===== src/rtl/jk_conv_pkg.sv =====
// jk_conv_pkg: shared types and the JK-conversion helper for jk_conv_ctrl.
//   mode_e  : command mode encodings (JK / SR / D / T)
//   state_e : controller FSM states
//   jk_conv : returns {J,K} for one bit given mode and operand pair
// Optional feature macro: JK_CONV_SR_CHECK_EN. When it is defined, SR bits
// with S=R=1 are neutralised to J=K=0. When it is not defined, those bits
// are driven J=K=1 and toggle.
package jk_conv_pkg;

  typedef enum logic [1:0] {
    MODE_JK = 2'b00,
    MODE_SR = 2'b01,
    MODE_D  = 2'b10,
    MODE_T  = 2'b11
  } mode_e;

  typedef enum logic [1:0] {
    IDLE  = 2'b00,
    APPLY = 2'b01,
    DONE  = 2'b10
  } state_e;

  // Returns {J,K} for a single cell.
  function automatic logic [1:0] jk_conv(input mode_e m, input logic a, input logic b);
    logic [1:0] jk;
    jk = 2'b00;
    case (m)
      MODE_JK: jk = {a, b};
      MODE_SR: begin
`ifdef JK_CONV_SR_CHECK_EN
        // S=R=1 is illegal for an SR cell; hold the bit instead.
        if (a && b) jk = 2'b00;
        else        jk = {a & ~b, b & ~a};
`else
        // S=R=1 falls through to the JK toggle case.
        if (a && b) jk = 2'b11;
        else        jk = {a & ~b, b & ~a};
`endif
      end
      MODE_D:  jk = {a, ~a};
      MODE_T:  jk = {a, a};
      default: jk = 2'b00;
    endcase
    return jk;
  endfunction

endpackage


===== src/rtl/jk_cell.sv =====
// jk_cell: single JK flip-flop storage cell with clock enable.
//   clk, rst_n : clock, asynchronous active-low reset (clears q)
//   en         : update enable; q holds when low
//   j, k       : 00 hold, 01 clear, 10 set, 11 toggle
//   q          : cell state
module jk_cell (
  input  logic clk,
  input  logic rst_n,
  input  logic en,
  input  logic j,
  input  logic k,
  output logic q
);

  always_ff @(posedge clk or negedge rst_n) begin
    if (!rst_n) begin
      q <= 1'b0;
    end else if (en) begin
      case ({j, k})
        2'b01:   q <= 1'b0;
        2'b10:   q <= 1'b1;
        2'b11:   q <= ~q;
        default: q <= q;
      endcase
    end
  end

endmodule


===== src/rtl/jk_conv_ctrl.sv =====
// jk_conv_ctrl: sequencing controller for a WIDTH-bit bank of JK cells.
// Accepts a command (mode, operands, repeat count) on a valid/ready
// handshake, converts operands to per-bit J/K drive, then enables the bank
// for cmd_cnt+1 consecutive edges and pulses done.
//   clk, rst_n         : clock, asynchronous active-low reset
//   cmd_valid/ready    : command handshake; ready only in IDLE
//   cmd_mode           : 00 JK, 01 SR, 10 D, 11 T
//   cmd_a, cmd_b       : J/S/D/T and K/R operands
//   cmd_cnt            : extra update edges (total = cmd_cnt+1)
//   busy               : high in APPLY and DONE
//   done               : one-cycle pulse after the last update edge
//   err                : illegal-SR flag, held until next acceptance
//   q                  : bank state
// Optional feature macro: JK_CONV_SR_CHECK_EN (SR S=R=1 detection; err is
// tied low when undefined).
module jk_conv_ctrl
  import jk_conv_pkg::*;
#(
  parameter int WIDTH = 8,
  parameter int CNT_W = 4
) (
  input  logic             clk,
  input  logic             rst_n,
  input  logic             cmd_valid,
  output logic             cmd_ready,
  input  logic [1:0]       cmd_mode,
  input  logic [WIDTH-1:0] cmd_a,
  input  logic [WIDTH-1:0] cmd_b,
  input  logic [CNT_W-1:0] cmd_cnt,
  output logic             busy,
  output logic             done,
  output logic             err,
  output logic [WIDTH-1:0] q
);

  state_e           state;
  logic [CNT_W-1:0] rem;
  logic [WIDTH-1:0] j_r, k_r;
  logic [WIDTH-1:0] j_n, k_n;
  logic             accept;
  logic             en;

  assign cmd_ready = (state == IDLE);
  assign busy      = (state == APPLY) || (state == DONE);
  assign done      = (state == DONE);
  assign en        = (state == APPLY);
  assign accept    = cmd_valid && cmd_ready;

  // Per-bit conversion of the incoming command; only sampled on accept.
  always_comb begin
    j_n = '0;
    k_n = '0;
    for (int i = 0; i < WIDTH; i++) begin
      {j_n[i], k_n[i]} = jk_conv(mode_e'(cmd_mode), cmd_a[i], cmd_b[i]);
    end
  end

  // rem counts the edges still owed after the current one, so APPLY lasts
  // cmd_cnt+1 cycles and the all-ones count never needs an extra bit.
  always_ff @(posedge clk or negedge rst_n) begin
    if (!rst_n) begin
      state <= IDLE;
      rem   <= '0;
      j_r   <= '0;
      k_r   <= '0;
    end else begin
      case (state)
        IDLE: if (accept) begin
          j_r   <= j_n;
          k_r   <= k_n;
          rem   <= cmd_cnt;
          state <= APPLY;
        end
        APPLY: begin
          if (rem == '0) state <= DONE;
          else           rem   <= rem - CNT_W'(1);
        end
        DONE:    state <= IDLE;
        default: state <= IDLE;
      endcase
    end
  end

`ifdef JK_CONV_SR_CHECK_EN
  logic err_r;

  always_ff @(posedge clk or negedge rst_n) begin
    if (!rst_n)      err_r <= 1'b0;
    else if (accept) err_r <= (mode_e'(cmd_mode) == MODE_SR) && |(cmd_a & cmd_b);
  end

  assign err = err_r;
`else
  assign err = 1'b0;
`endif

  for (genvar g = 0; g < WIDTH; g++) begin : g_cell
    jk_cell u_cell (
      .clk   (clk),
      .rst_n (rst_n),
      .en    (en),
      .j     (j_r[g]),
      .k     (k_r[g]),
      .q     (q[g])
    );
  end

endmodule

===== config.mk =====
export PLATFORM = asap7
export DESIGN_NAME = jk_conv_ctrl
export DESIGN_NICKNAME = d
export VERILOG_FILES = /design/src/rtl/jk_conv_pkg.sv /design/src/rtl/jk_cell.sv /design/src/rtl/jk_conv_ctrl.sv
export SDC_FILE = /design/constraint.sdc
export NUM_CORES = 1
export LEC_CHECK = 0
export CAP_MARGIN = 20
export CORE_AREA = 1 1 12.4 9.8
export CORNER = BC
export DETAILED_ROUTE_END_ITERATION = 8
export DIE_AREA = 0 0 13.4 10.8
export DONT_BUFFER_PORTS = 1
export GPL_TIMING_DRIVEN = 0
export HOLD_SLACK_MARGIN = 10.0
export PLACE_DENSITY = 0.41
export SLEW_MARGIN = 10
export SYNTH_ARGS = -nofsm -noshare
export SYNTH_HDL_FRONTEND = slang
export SYNTH_SLANG_ARGS = --single-unit
export TNS_END_PERCENT = 20

===== constraint.sdc =====
# times in ps, capacitances in fF
create_clock -name clk -period 290 [get_ports clk]
set_clock_uncertainty 15 [all_clocks]
set_input_delay 0 -clock clk [delete_from_list [all_inputs] [get_ports clk]]
set_output_delay 0 -clock clk [all_outputs]
set_load 0.5 [all_outputs]

==> reports/summary.txt, run 1 <==
Hold Path Class -> primary input to flip-flop
RR Endpoint -> rem[1]
Period minus WS final -> 208.7 ps
WL final -> 597 um
DRC Markers -> 0
Setup Crit Path Kind -> flip-flop to flip-flop
measured slew at the worst slew-check pin -> 107.4 ps
Die ar. -> 144.7 sq um
Yosys cell types -> 27
most area-hungry cell type in the Yosys netlist -> DFFASRHQNx1
Tcrit/Tclk final -> 71.98%
clk root buf -> BUFx4
post-CTS sizing -> 0
Required @ worst endpoint -> 304 ps
share of cells above drive strength 1 -> 55.62%
Layout Utilization -> 38.62%
Clk Latency, worst-skew pair -> 41 ps
post-synth top area share -> 45.80%
Bufs on Longest Clock Path -> 2
pre-CTS WS -> 115.9 ps
Placeable Area -> 97.98 sq um
worst r2r path cells -> 8
fin cells -> 393
Slew Limit Fails -> 0
cell area after synthesis -> 24.83 sq um
DR vias -> 2051
worst reg2reg startpoint -> state[0]
Area growth syn-to-layout -> 52.38%
Chip Height -> 10.80 um
VDD IR max -> 0.003921 V
WL per Instance -> 1.519 um
asr flop ratio synth -> 100.0%
first-pass GRT wire length -> 951 um
Synth area leaders -> DFFASRHQNx1 (46%), XNOR2x2 (5.8%), OA211x2 (5.2%), AOI21x1 (4.7%), OAI21x1 (4.2%)
CP arrival -> 223 ps
clock tree sinks -> 30
Avg Cell Area, Syn -> 0.1452 sq um
gr ovfl total -> 0
Top Ports -> 37
most used flip-flop cell after synthesis -> DFFASRHQNx1
Vias/cell -> 5.219
crit start category -> flip-flop
largest net degree at the start of global routing -> 31
CP Max Fanout -> 10
Seq cells post-synth -> 30
Starting DRT DRC Count -> 46
Worst Slack Setup Final -> 81.27 ps
num rows -> 32
DRT antenna net count -> 0
Starting Density -> 25.34%
Pre-antenna DRT Iters -> 3
Syn Inst Count -> 171
placed cell count -> 264
Power Total -> 1.093 mW
CTS Buf Count -> 5
CTS tree -> built
outcome -> complete, no violations
RD Place Congestion -> 0.5120
final hold viol count -> 0
Seq/Total Area, Yosys -> 45.80%
Max H-tree Level -> 2
port bufs -> 0
Power Dens Cells -> 28900 mW/mm^2
Static Leak -> 19.85 nW
Detailed Place HPWL -> 373.5 um
top achievable clock speed -> 4791 MHz
worst hold path cell count -> 6
Reg clk slew, reported paths -> 16 ps
hold slack -> 11.08 ps
vias in the first global route -> 1960
Placed Area -> 27.96 sq um
Tot GR Track Use -> 5.334%
R2R Setup Slk -> 81 ps
Rel. slew slack -> 66.43%
yosys warns -> 1
min-delay src -> cmd_cnt[3]
CP Capture Type -> flip-flop
unrepaired setup endpoints after global routing -> no
nets@finish -> 353
Max Cap Viol -> 0
Die X-Extent -> 13.40 um
n_diodes -> 0
Hold Path Sink -> rem[3]
setup violators final -> 0
final instance area -> 37.84 sq um
TNS Setup -> 0 ps
-- worst max-delay path: stages (launching register included) --
cell and delay [ps]:
DFFASRHQNx1 55, INVx2 17, NAND2x2 20, BUFx3 29, OAI22x1 10, BUFx2 14, BUFx2 13, AOI21x1 8
BUFx2 13
-- cell families after synthesis --
kind of cell	count (synthesis)	share of synthesized area, %
AO/OA/AOI/OAI	43	18.97
XOR/XNOR	9	5.813
buffers and inverters	39	10.92
flip-flops	30	45.80
other	2	0.3523
AND/OR/NAND/NOR	48	18.14
-- report_power, final --
group	switching, mW	internal (mW)
Clock	0.0602	0.0892
Sequential	0.0855	0.278
Combinational	0.221	0.360
Total	0.366	0.727
-- cell type report --
cell class,instances,area (sq um)
multi-input combinational,100,10.66
tap,64,1.866
inverter,21,0.9331
tie,31,1.356
fill,550,60.14
timing repair buffer,121,8.821
sequential,30,11.37
clock buffer,7,0.9769
buffer,18,1.779
clock inverter,1,0.07290
-- Yosys cell counts (2+ instances only) --
| master | n |
|---|---|
| AOI21x1 | 10 |
| DFFASRHQNx1 | 30 |
| INVx1 | 20 |
| OAI21x1 | 9 |
| AND2x2 | 11 |
| BUFx6f | 3 |
| AND3x1 | 2 |
| BUFx2 | 10 |
| OA211x2 | 11 |
| XNOR2x2 | 9 |
| NOR2x1 | 9 |
| NAND2x1 | 11 |
| BUFx3 | 4 |
| AO21x1 | 11 |
| OR3x1 | 8 |
| AND4x1 | 2 |
-- registers in the layout, indices dropped and copies added, names as in the netlist --
signal	count
g_cell.u_cell.q	8
k_r	8
j_r	8
rem	4
state	2
-- routing by layer --
layer  share of wire (%)  routed length (um)  vias up  global-route usage, %
M1                     -                   -      828                      -
M3                    46                 272       75                  10.25
M4                   6.2                  37       19                  1.986
M5                   2.5                  15        0                  1.296
M7                     0                   0        -                      0
M6                     0                   0        0                      0
M2                    45                 271     1129                  12.47
-- cells in the final DEF (no fill, tap or decap), types with 2 or more instances in the layout --
cell / netlist / layout
AND2x2: 11 / 11
AND3x1: 2 / 2
AND4x1: 2 / 2
AO21x1: 11 / 11
AOI21x1: 10 / 10
BUFx12: 0 / 2
BUFx2: 10 / 131
BUFx3: 4 / 4
BUFx4: 0 / 5
BUFx6f: 3 / 3
DFFASRHQNx1: 30 / 30
INVx1: 20 / 20
NAND2x1: 11 / 11
NOR2x1: 9 / 9
OA211x2: 11 / 11
OAI21x1: 9 / 9
OR3x1: 8 / 8
TIEHIx1: 1 / 30
XNOR2x2: 9 / 9
-- worst max path at each step --
stage | from | endpoint
2_1_floorplan | state[0] | k_r[0]
3_3_place_gp | state[0] | g_cell[1].u_cell.q
3_5_place_dp | state[0] | g_cell[3].u_cell.q
4_1_cts | state[0] | busy
5_1_grt | state[0] | rem[1]
6_report | state[0] | rem[1]
-- repair_timing --
item | in CTS | in global routing
endpoints found under the hold margin | 51 | 13
setup buffers | 0 | 0
hold buffers | 101 | 20
Power figures use the tool's default switching activity.
==> run 2: changes to the inputs <==
Clock period 290 ps to 209 ps, I/O delays scaled along.
==> reports/summary.txt, run 2 (synthesis gave the netlist of run 1 again) <==
outcome -> complete, no violations
Placeable Area -> 97.98 sq um
share of cells above drive strength 1 -> 56.16%
port bufs -> 0
CP arrival -> 215 ps
Starting DRT DRC Count -> 27
gr ovfl total -> 0
Clk Latency, worst-skew pair -> 41 ps
Required @ worst endpoint -> 223 ps
num rows -> 32
Die X-Extent -> 13.40 um
Max Cap Viol -> 0
CTS tree -> built
DRT antenna net count -> 0
Period minus WS final -> 201.0 ps
fill count -> 539
largest registers -> g_cell.u_cell.q (8), j_r (8), k_r (8)
commonest non-fill, non-tap cells in the layout -> BUFx2 (132), DFFASRHQNx1 (30), TIEHIx1 (30), INVx1 (20)
Power Total -> 1.510 mW
vias in the first global route -> 1969
Clk network pwr share -> 13.7%
Tcrit/Tclk final -> 96.18%
Setup Crit Path Kind -> flip-flop to flip-flop
WL final -> 591 um
Reg clk slew, reported paths -> 16 ps
VDD IR max -> 0.005421 V
first-pass GRT wire length -> 951 um
reported net switching power -> 0.5058 mW
combinational power share -> 52.9%
Area growth syn-to-layout -> 53.84%
setup violators final -> 0
Cell Int Power -> 1.004 mW
measured slew at the worst slew-check pin -> 105.3 ps
TNS Setup -> 0 ps
Chip Height -> 10.80 um
n_diodes -> 0
clk root buf -> BUFx4
CTS Buf Count -> 5
nets@finish -> 357
Worst Slack Setup Final -> 7.982 ps
Pre-antenna DRT Iters -> 4
crit start category -> flip-flop
Vias/cell -> 5.184
Max H-tree Level -> 2
Sw Share -> 33.51%
WL per Instance -> 1.489 um
register area -> 11.37 sq um
Die ar. -> 144.7 sq um
CP Capture Type -> flip-flop
Hold Path Class -> primary input to flip-flop
final hold viol count -> 0
footprint of the multi-input gates -> 10.66 sq um
Top Ports -> 37
clock tree sinks -> 30
DRC Markers -> 0
commonest non-fill, non-tap cell in the layout -> BUFx2
CP Max Fanout -> 10
Rel. slew slack -> 67.10%
RD Place Congestion -> 0.5120
Power Dens Cells -> 39520 mW/mm^2
DR vias -> 2058
unrepaired setup endpoints after global routing -> no
top achievable clock speed -> 4975 MHz
sequential share of power -> 33.4%
Starting Density -> 25.34%
pre-CTS WS -> 34.87 ps
Detailed Place HPWL -> 373.5 um
hold slack -> 10.85 ps
Bufs on Longest Clock Path -> 2
largest net degree at the start of global routing -> 31
Slew Limit Fails -> 0
Tot GR Track Use -> 5.324%
Static Leak -> 20.13 nW
[run 2: metrics by stage]
stage	std cells	cell area, sq um	utilization, %
final	397	38.20	38.99
after global routing	397	38.20	38.99
after CTS	375	36.52	37.28
after detailed placement	264	27.96	28.54
after global placement	264	27.96	28.54
after floorplan	200	26.10	-
[run 2: what timing repair did]
action,in CTS,in global routing
resized for setup,0,1
setup endpoints to repair,0,1
setup buffers,0,3
hold buffers,103,19
hold endpoints to repair,51,14
[run 2: path summary, 6_finish.rpt]
check                            from                  to  slack, ps  cells after the start
max in group asynchronous       rst_n              k_r[3]        139                      6
min in group asynchronous       rst_n  g_cell[1].u_cell.q         17                      6
max reg2reg                  state[0]              rem[1]          8                      7
min reg2reg                    k_r[1]              k_r[1]         36                      2
max                          state[0]              rem[1]          8                      7
min                        cmd_cnt[3]              rem[3]         11                      6
[run 2: area by class of cell]
type / instances / share of cell area [%]
Tie cell: 31 / 3.550
Sequential cell: 30 / 29.77
Inverter: 21 / 2.443
Clock buffer: 7 / 2.557
Tap cell: 64 / 4.885
Clock inverter: 1 / 0.1908
Multi-Input combinational cell: 100 / 27.90
Buffer: 18 / 4.733
Timing Repair Buffer: 125 / 23.97
[run 2: worst max-delay path, stage by stage (launching register included)]
cell and delay [ps]:
DFFASRHQNx1 55, NAND3x1 24, BUFx2 25, BUFx6f 21
OAI22x1 10, BUFx2 15, AOI21x1 8, BUFx2 13
[run 2: power by group through the flow]
stage / registers [mW] / clock network [mW] / logic, mW
final: 0.504 / 0.207 / 0.799
after global routing: 0.515 / 0.218 / 0.841
after CTS: 0.506 / 0.212 / 0.770
after detailed placement: 0.511 / 0 / 0.553
after global placement: 0.512 / 0 / 0.551
after floorplan: 0.495 / 0 / 0.504
[run 2: metal layers]
| layer | vias up | wire length [um] | global-route usage [%] |
|---|---|---|---|
| M1 | 836 | - | - |
| M2 | 1126 | 268 | 12.41 |
| M3 | 77 | 269 | 10.30 |
| M4 | 19 | 38 | 1.986 |
| M5 | 0 | 15 | 1.236 |
| M6 | 0 | 0 | 0 |
| M7 | - | 0 | 0 |
==> run 3: changes to the inputs <==
Settings changed: ABC_AREA set to 1, CORE_AREA 1 1 12.4 9.8 to 1 1 12.6 9.9, DIE_AREA 0 0 13.4 10.8 to 0 0 13.6 10.9.
==> reports/summary.txt, run 3 <==
GRT M3 Usage -> 9.262%
DRT antenna net count -> 0
worst hold path cell count -> 7
worst reg2reg startpoint -> state[0]
setup violators final -> 0
DR vias -> 2150
most used flip-flop cell after synthesis -> DFFASRHQNx1
largest net degree at the start of global routing -> 31
layer with the highest usage -> M2
Placeable Area -> 99.84 sq um
CP Capture Type -> flip-flop
post-synth top area share -> 44.47%
Pre-antenna DRT Iters -> 3
Clk Latency, worst-skew pair -> 40 ps
min-delay src -> cmd_valid
CTS Buf Count -> 5
crit path cell chain -> NOR2x2 > OAI21x1 > AND2x4 > BUFx2 > OAI21x1 > BUFx2
unrepaired setup endpoints after global routing -> yes
Tcrit/Tclk final -> 96.91%
fill count -> 595
Max H-tree Level -> 2
Detailed Place HPWL -> 375.7 um
clock tree sinks -> 30
measured slew at the worst slew-check pin -> 106.8 ps
max incr delay on CP -> 59 ps
nets@finish -> 378
first-pass GRT wire length -> 944 um
Syn Inst Count -> 171
Seq/Total Area, Yosys -> 44.47%
asr flop ratio synth -> 100.0%
Starting DRT DRC Count -> 10
worst r2r path cells -> 6
Die ar. -> 148.2 sq um
CTS tree -> built
fin cells -> 418
top-count cell post-synth -> DFFASRHQNx1
commonest non-fill, non-tap cell in the layout -> BUFx2
largest registers -> g_cell.u_cell.q (8), j_r (8), k_r (8)
share of cells above drive strength 1 -> 57.91%
Starting Density -> 25.61%
RR Endpoint -> rem[3]
Seq cells post-synth -> 30
M2 Use GR -> 12.40%
Vias/cell -> 5.144
Avg Cell Area, Syn -> 0.1495 sq um
Static Leak -> 20.15 nW
CP arrival -> 215 ps
Required @ worst endpoint -> 222 ps
Max Cap Viol -> 0
Period minus WS final -> 202.5 ps
RD Place Congestion -> 0.5317
top achievable clock speed -> 4937 MHz
cell area after synthesis -> 25.57 sq um
Chip Height -> 10.90 um
M4 Use GR -> 1.645%
yosys warns -> 1
Setup Crit Path Kind -> flip-flop to flip-flop
DRC Markers -> 0
clk root buf -> BUFx4
port bufs -> 0
Slew Limit Fails -> 0
Hold Path Class -> primary input to flip-flop
most area-hungry cell type in the Yosys netlist -> DFFASRHQNx1
CP Buf/Inv Count -> 2
Hold Path Sink -> rem[0]
Tot GR Track Use -> 5.122%
WL per Instance -> 1.407 um
vias in the first global route -> 2000
Rel. slew slack -> 66.63%
final hold viol count -> 0
gr ovfl total -> 0
Synth area leaders -> DFFASRHQNx1 (44%), NOR2x1 (8.9%), OAI21x1 (6.4%), XNOR2x2 (5.0%), OAI22x1 (4.6%)
outcome -> complete, no violations
crit start category -> flip-flop
Top Ports -> 37
num rows -> 32
VDD IR max -> 0.006299 V
Die X-Extent -> 13.60 um
Area growth syn-to-layout -> 57.87%
cell family with the largest share of critical-path delay -> flip-flops
Reg clk slew, reported paths -> 15 ps
CP Max Fanout -> 5
slowest library cell on the worst path -> DFFASRHQNx1
Bufs on Longest Clock Path -> 2
TNS Setup -> 0 ps
Power Total -> 1.575 mW
n_diodes -> 0
Power Dens Cells -> 39010 mW/mm^2
Worst Slack Setup Final -> 6.462 ps
placed cell count -> 264
commonest non-fill, non-tap cells in the layout -> BUFx2 (156), DFFASRHQNx1 (30), TIEHIx1 (30), NOR2x1 (26), INVx1 (15)
pre-CTS WS -> 30.69 ps
R2R Setup Slk -> 6 ps
Commonest cells post-synth -> DFFASRHQNx1 (30), NOR2x1 (26), INVx1 (16)
Yosys cell types -> 27
WL final -> 588 um
[run 3: cell type report]
class / instances / area [sq um] / share of cell area [%]
multi-input combinational: 104 / 11.49 / 28.46
timing repair buffer: 146 / 10.66 / 26.40
buffer: 18 / 1.837 / 4.550
inverter: 17 / 0.8019 / 1.986
tap: 64 / 1.866 / 4.623
clock buffer: 8 / 0.9914 / 2.456
sequential: 30 / 11.37 / 28.17
tie: 31 / 1.356 / 3.359
[run 3: worst register-to-register path, delay by kind of cell, from the launching register on]
kind / cells / stage delay [ps]
AO/OA/AOI/OAI: 2 / 38
buffers and inverters: 2 / 35
flip-flops: 1 / 59
AND/OR/NAND/NOR: 2 / 44
[run 3: power breakdown]
part	internal, mW	leakage [nW]	total [mW]	switching, mW
Sequential	0.379	3.46	0.474	0.0948
Combinational	0.520	15.9	0.910	0.390
Clock	0.117	0.805	0.192	0.0750
[run 3: worst max path at each step]
| stage | cells after the start | to | from | slack [ps] |
|---|---|---|---|---|
| floorplan | 6 | rem[2] | state[0] | 43 |
| global placement | 6 | rem[2] | state[0] | 32 |
| detailed placement | 6 | rem[2] | state[0] | 31 |
| CTS | 8 | rem[2] | state[0] | 5 |
| global route | 6 | rem[3] | state[0] | -0.6 |
| finish | 6 | rem[3] | state[0] | 6 |
[run 3: through the flow]
stage	cell area [sq um]	hold WS (ps)	utilization, %
2_1_floorplan	26.84	-31.90	-
3_3_place_gp	28.71	-31.15	28.75
3_5_place_dp	28.71	-31.11	28.75
4_1_cts	37.14	-22.95	37.19
5_1_grt	40.37	15.60	40.44
6_report	40.37	13.95	40.44
[run 3: logic make-up (layout without fill, tap and decap cells)]
| kind of cell | after synthesis | in the layout | synth area share [%] |
|---|---|---|---|
| other cells | 2 | 31 | 0.3421 |
| xor+xnor | 10 | 10 | 6.271 |
| simple gates | 43 | 43 | 16.31 |
| flops | 30 | 30 | 44.47 |
| buf+inv | 35 | 189 | 10.26 |
| compound gates | 51 | 51 | 22.35 |
[run 3: routing by layer]
layer | wire, um | vias up
M1 | - | 875
M2 | 266 | 1182
M3 | 269 | 68
M4 | 29 | 25
M5 | 22 | 0
M6 | 0 | 0
M7 | 0 | -
[run 3: timing repair]
item / in CTS / in global routing
gates resized for setup: 0 / 1
endpoints found under the setup margin: 0 / 4
hold endpoints to repair: 51 / 13
setup buffers: 0 / 1
hold buffers: 102 / 43
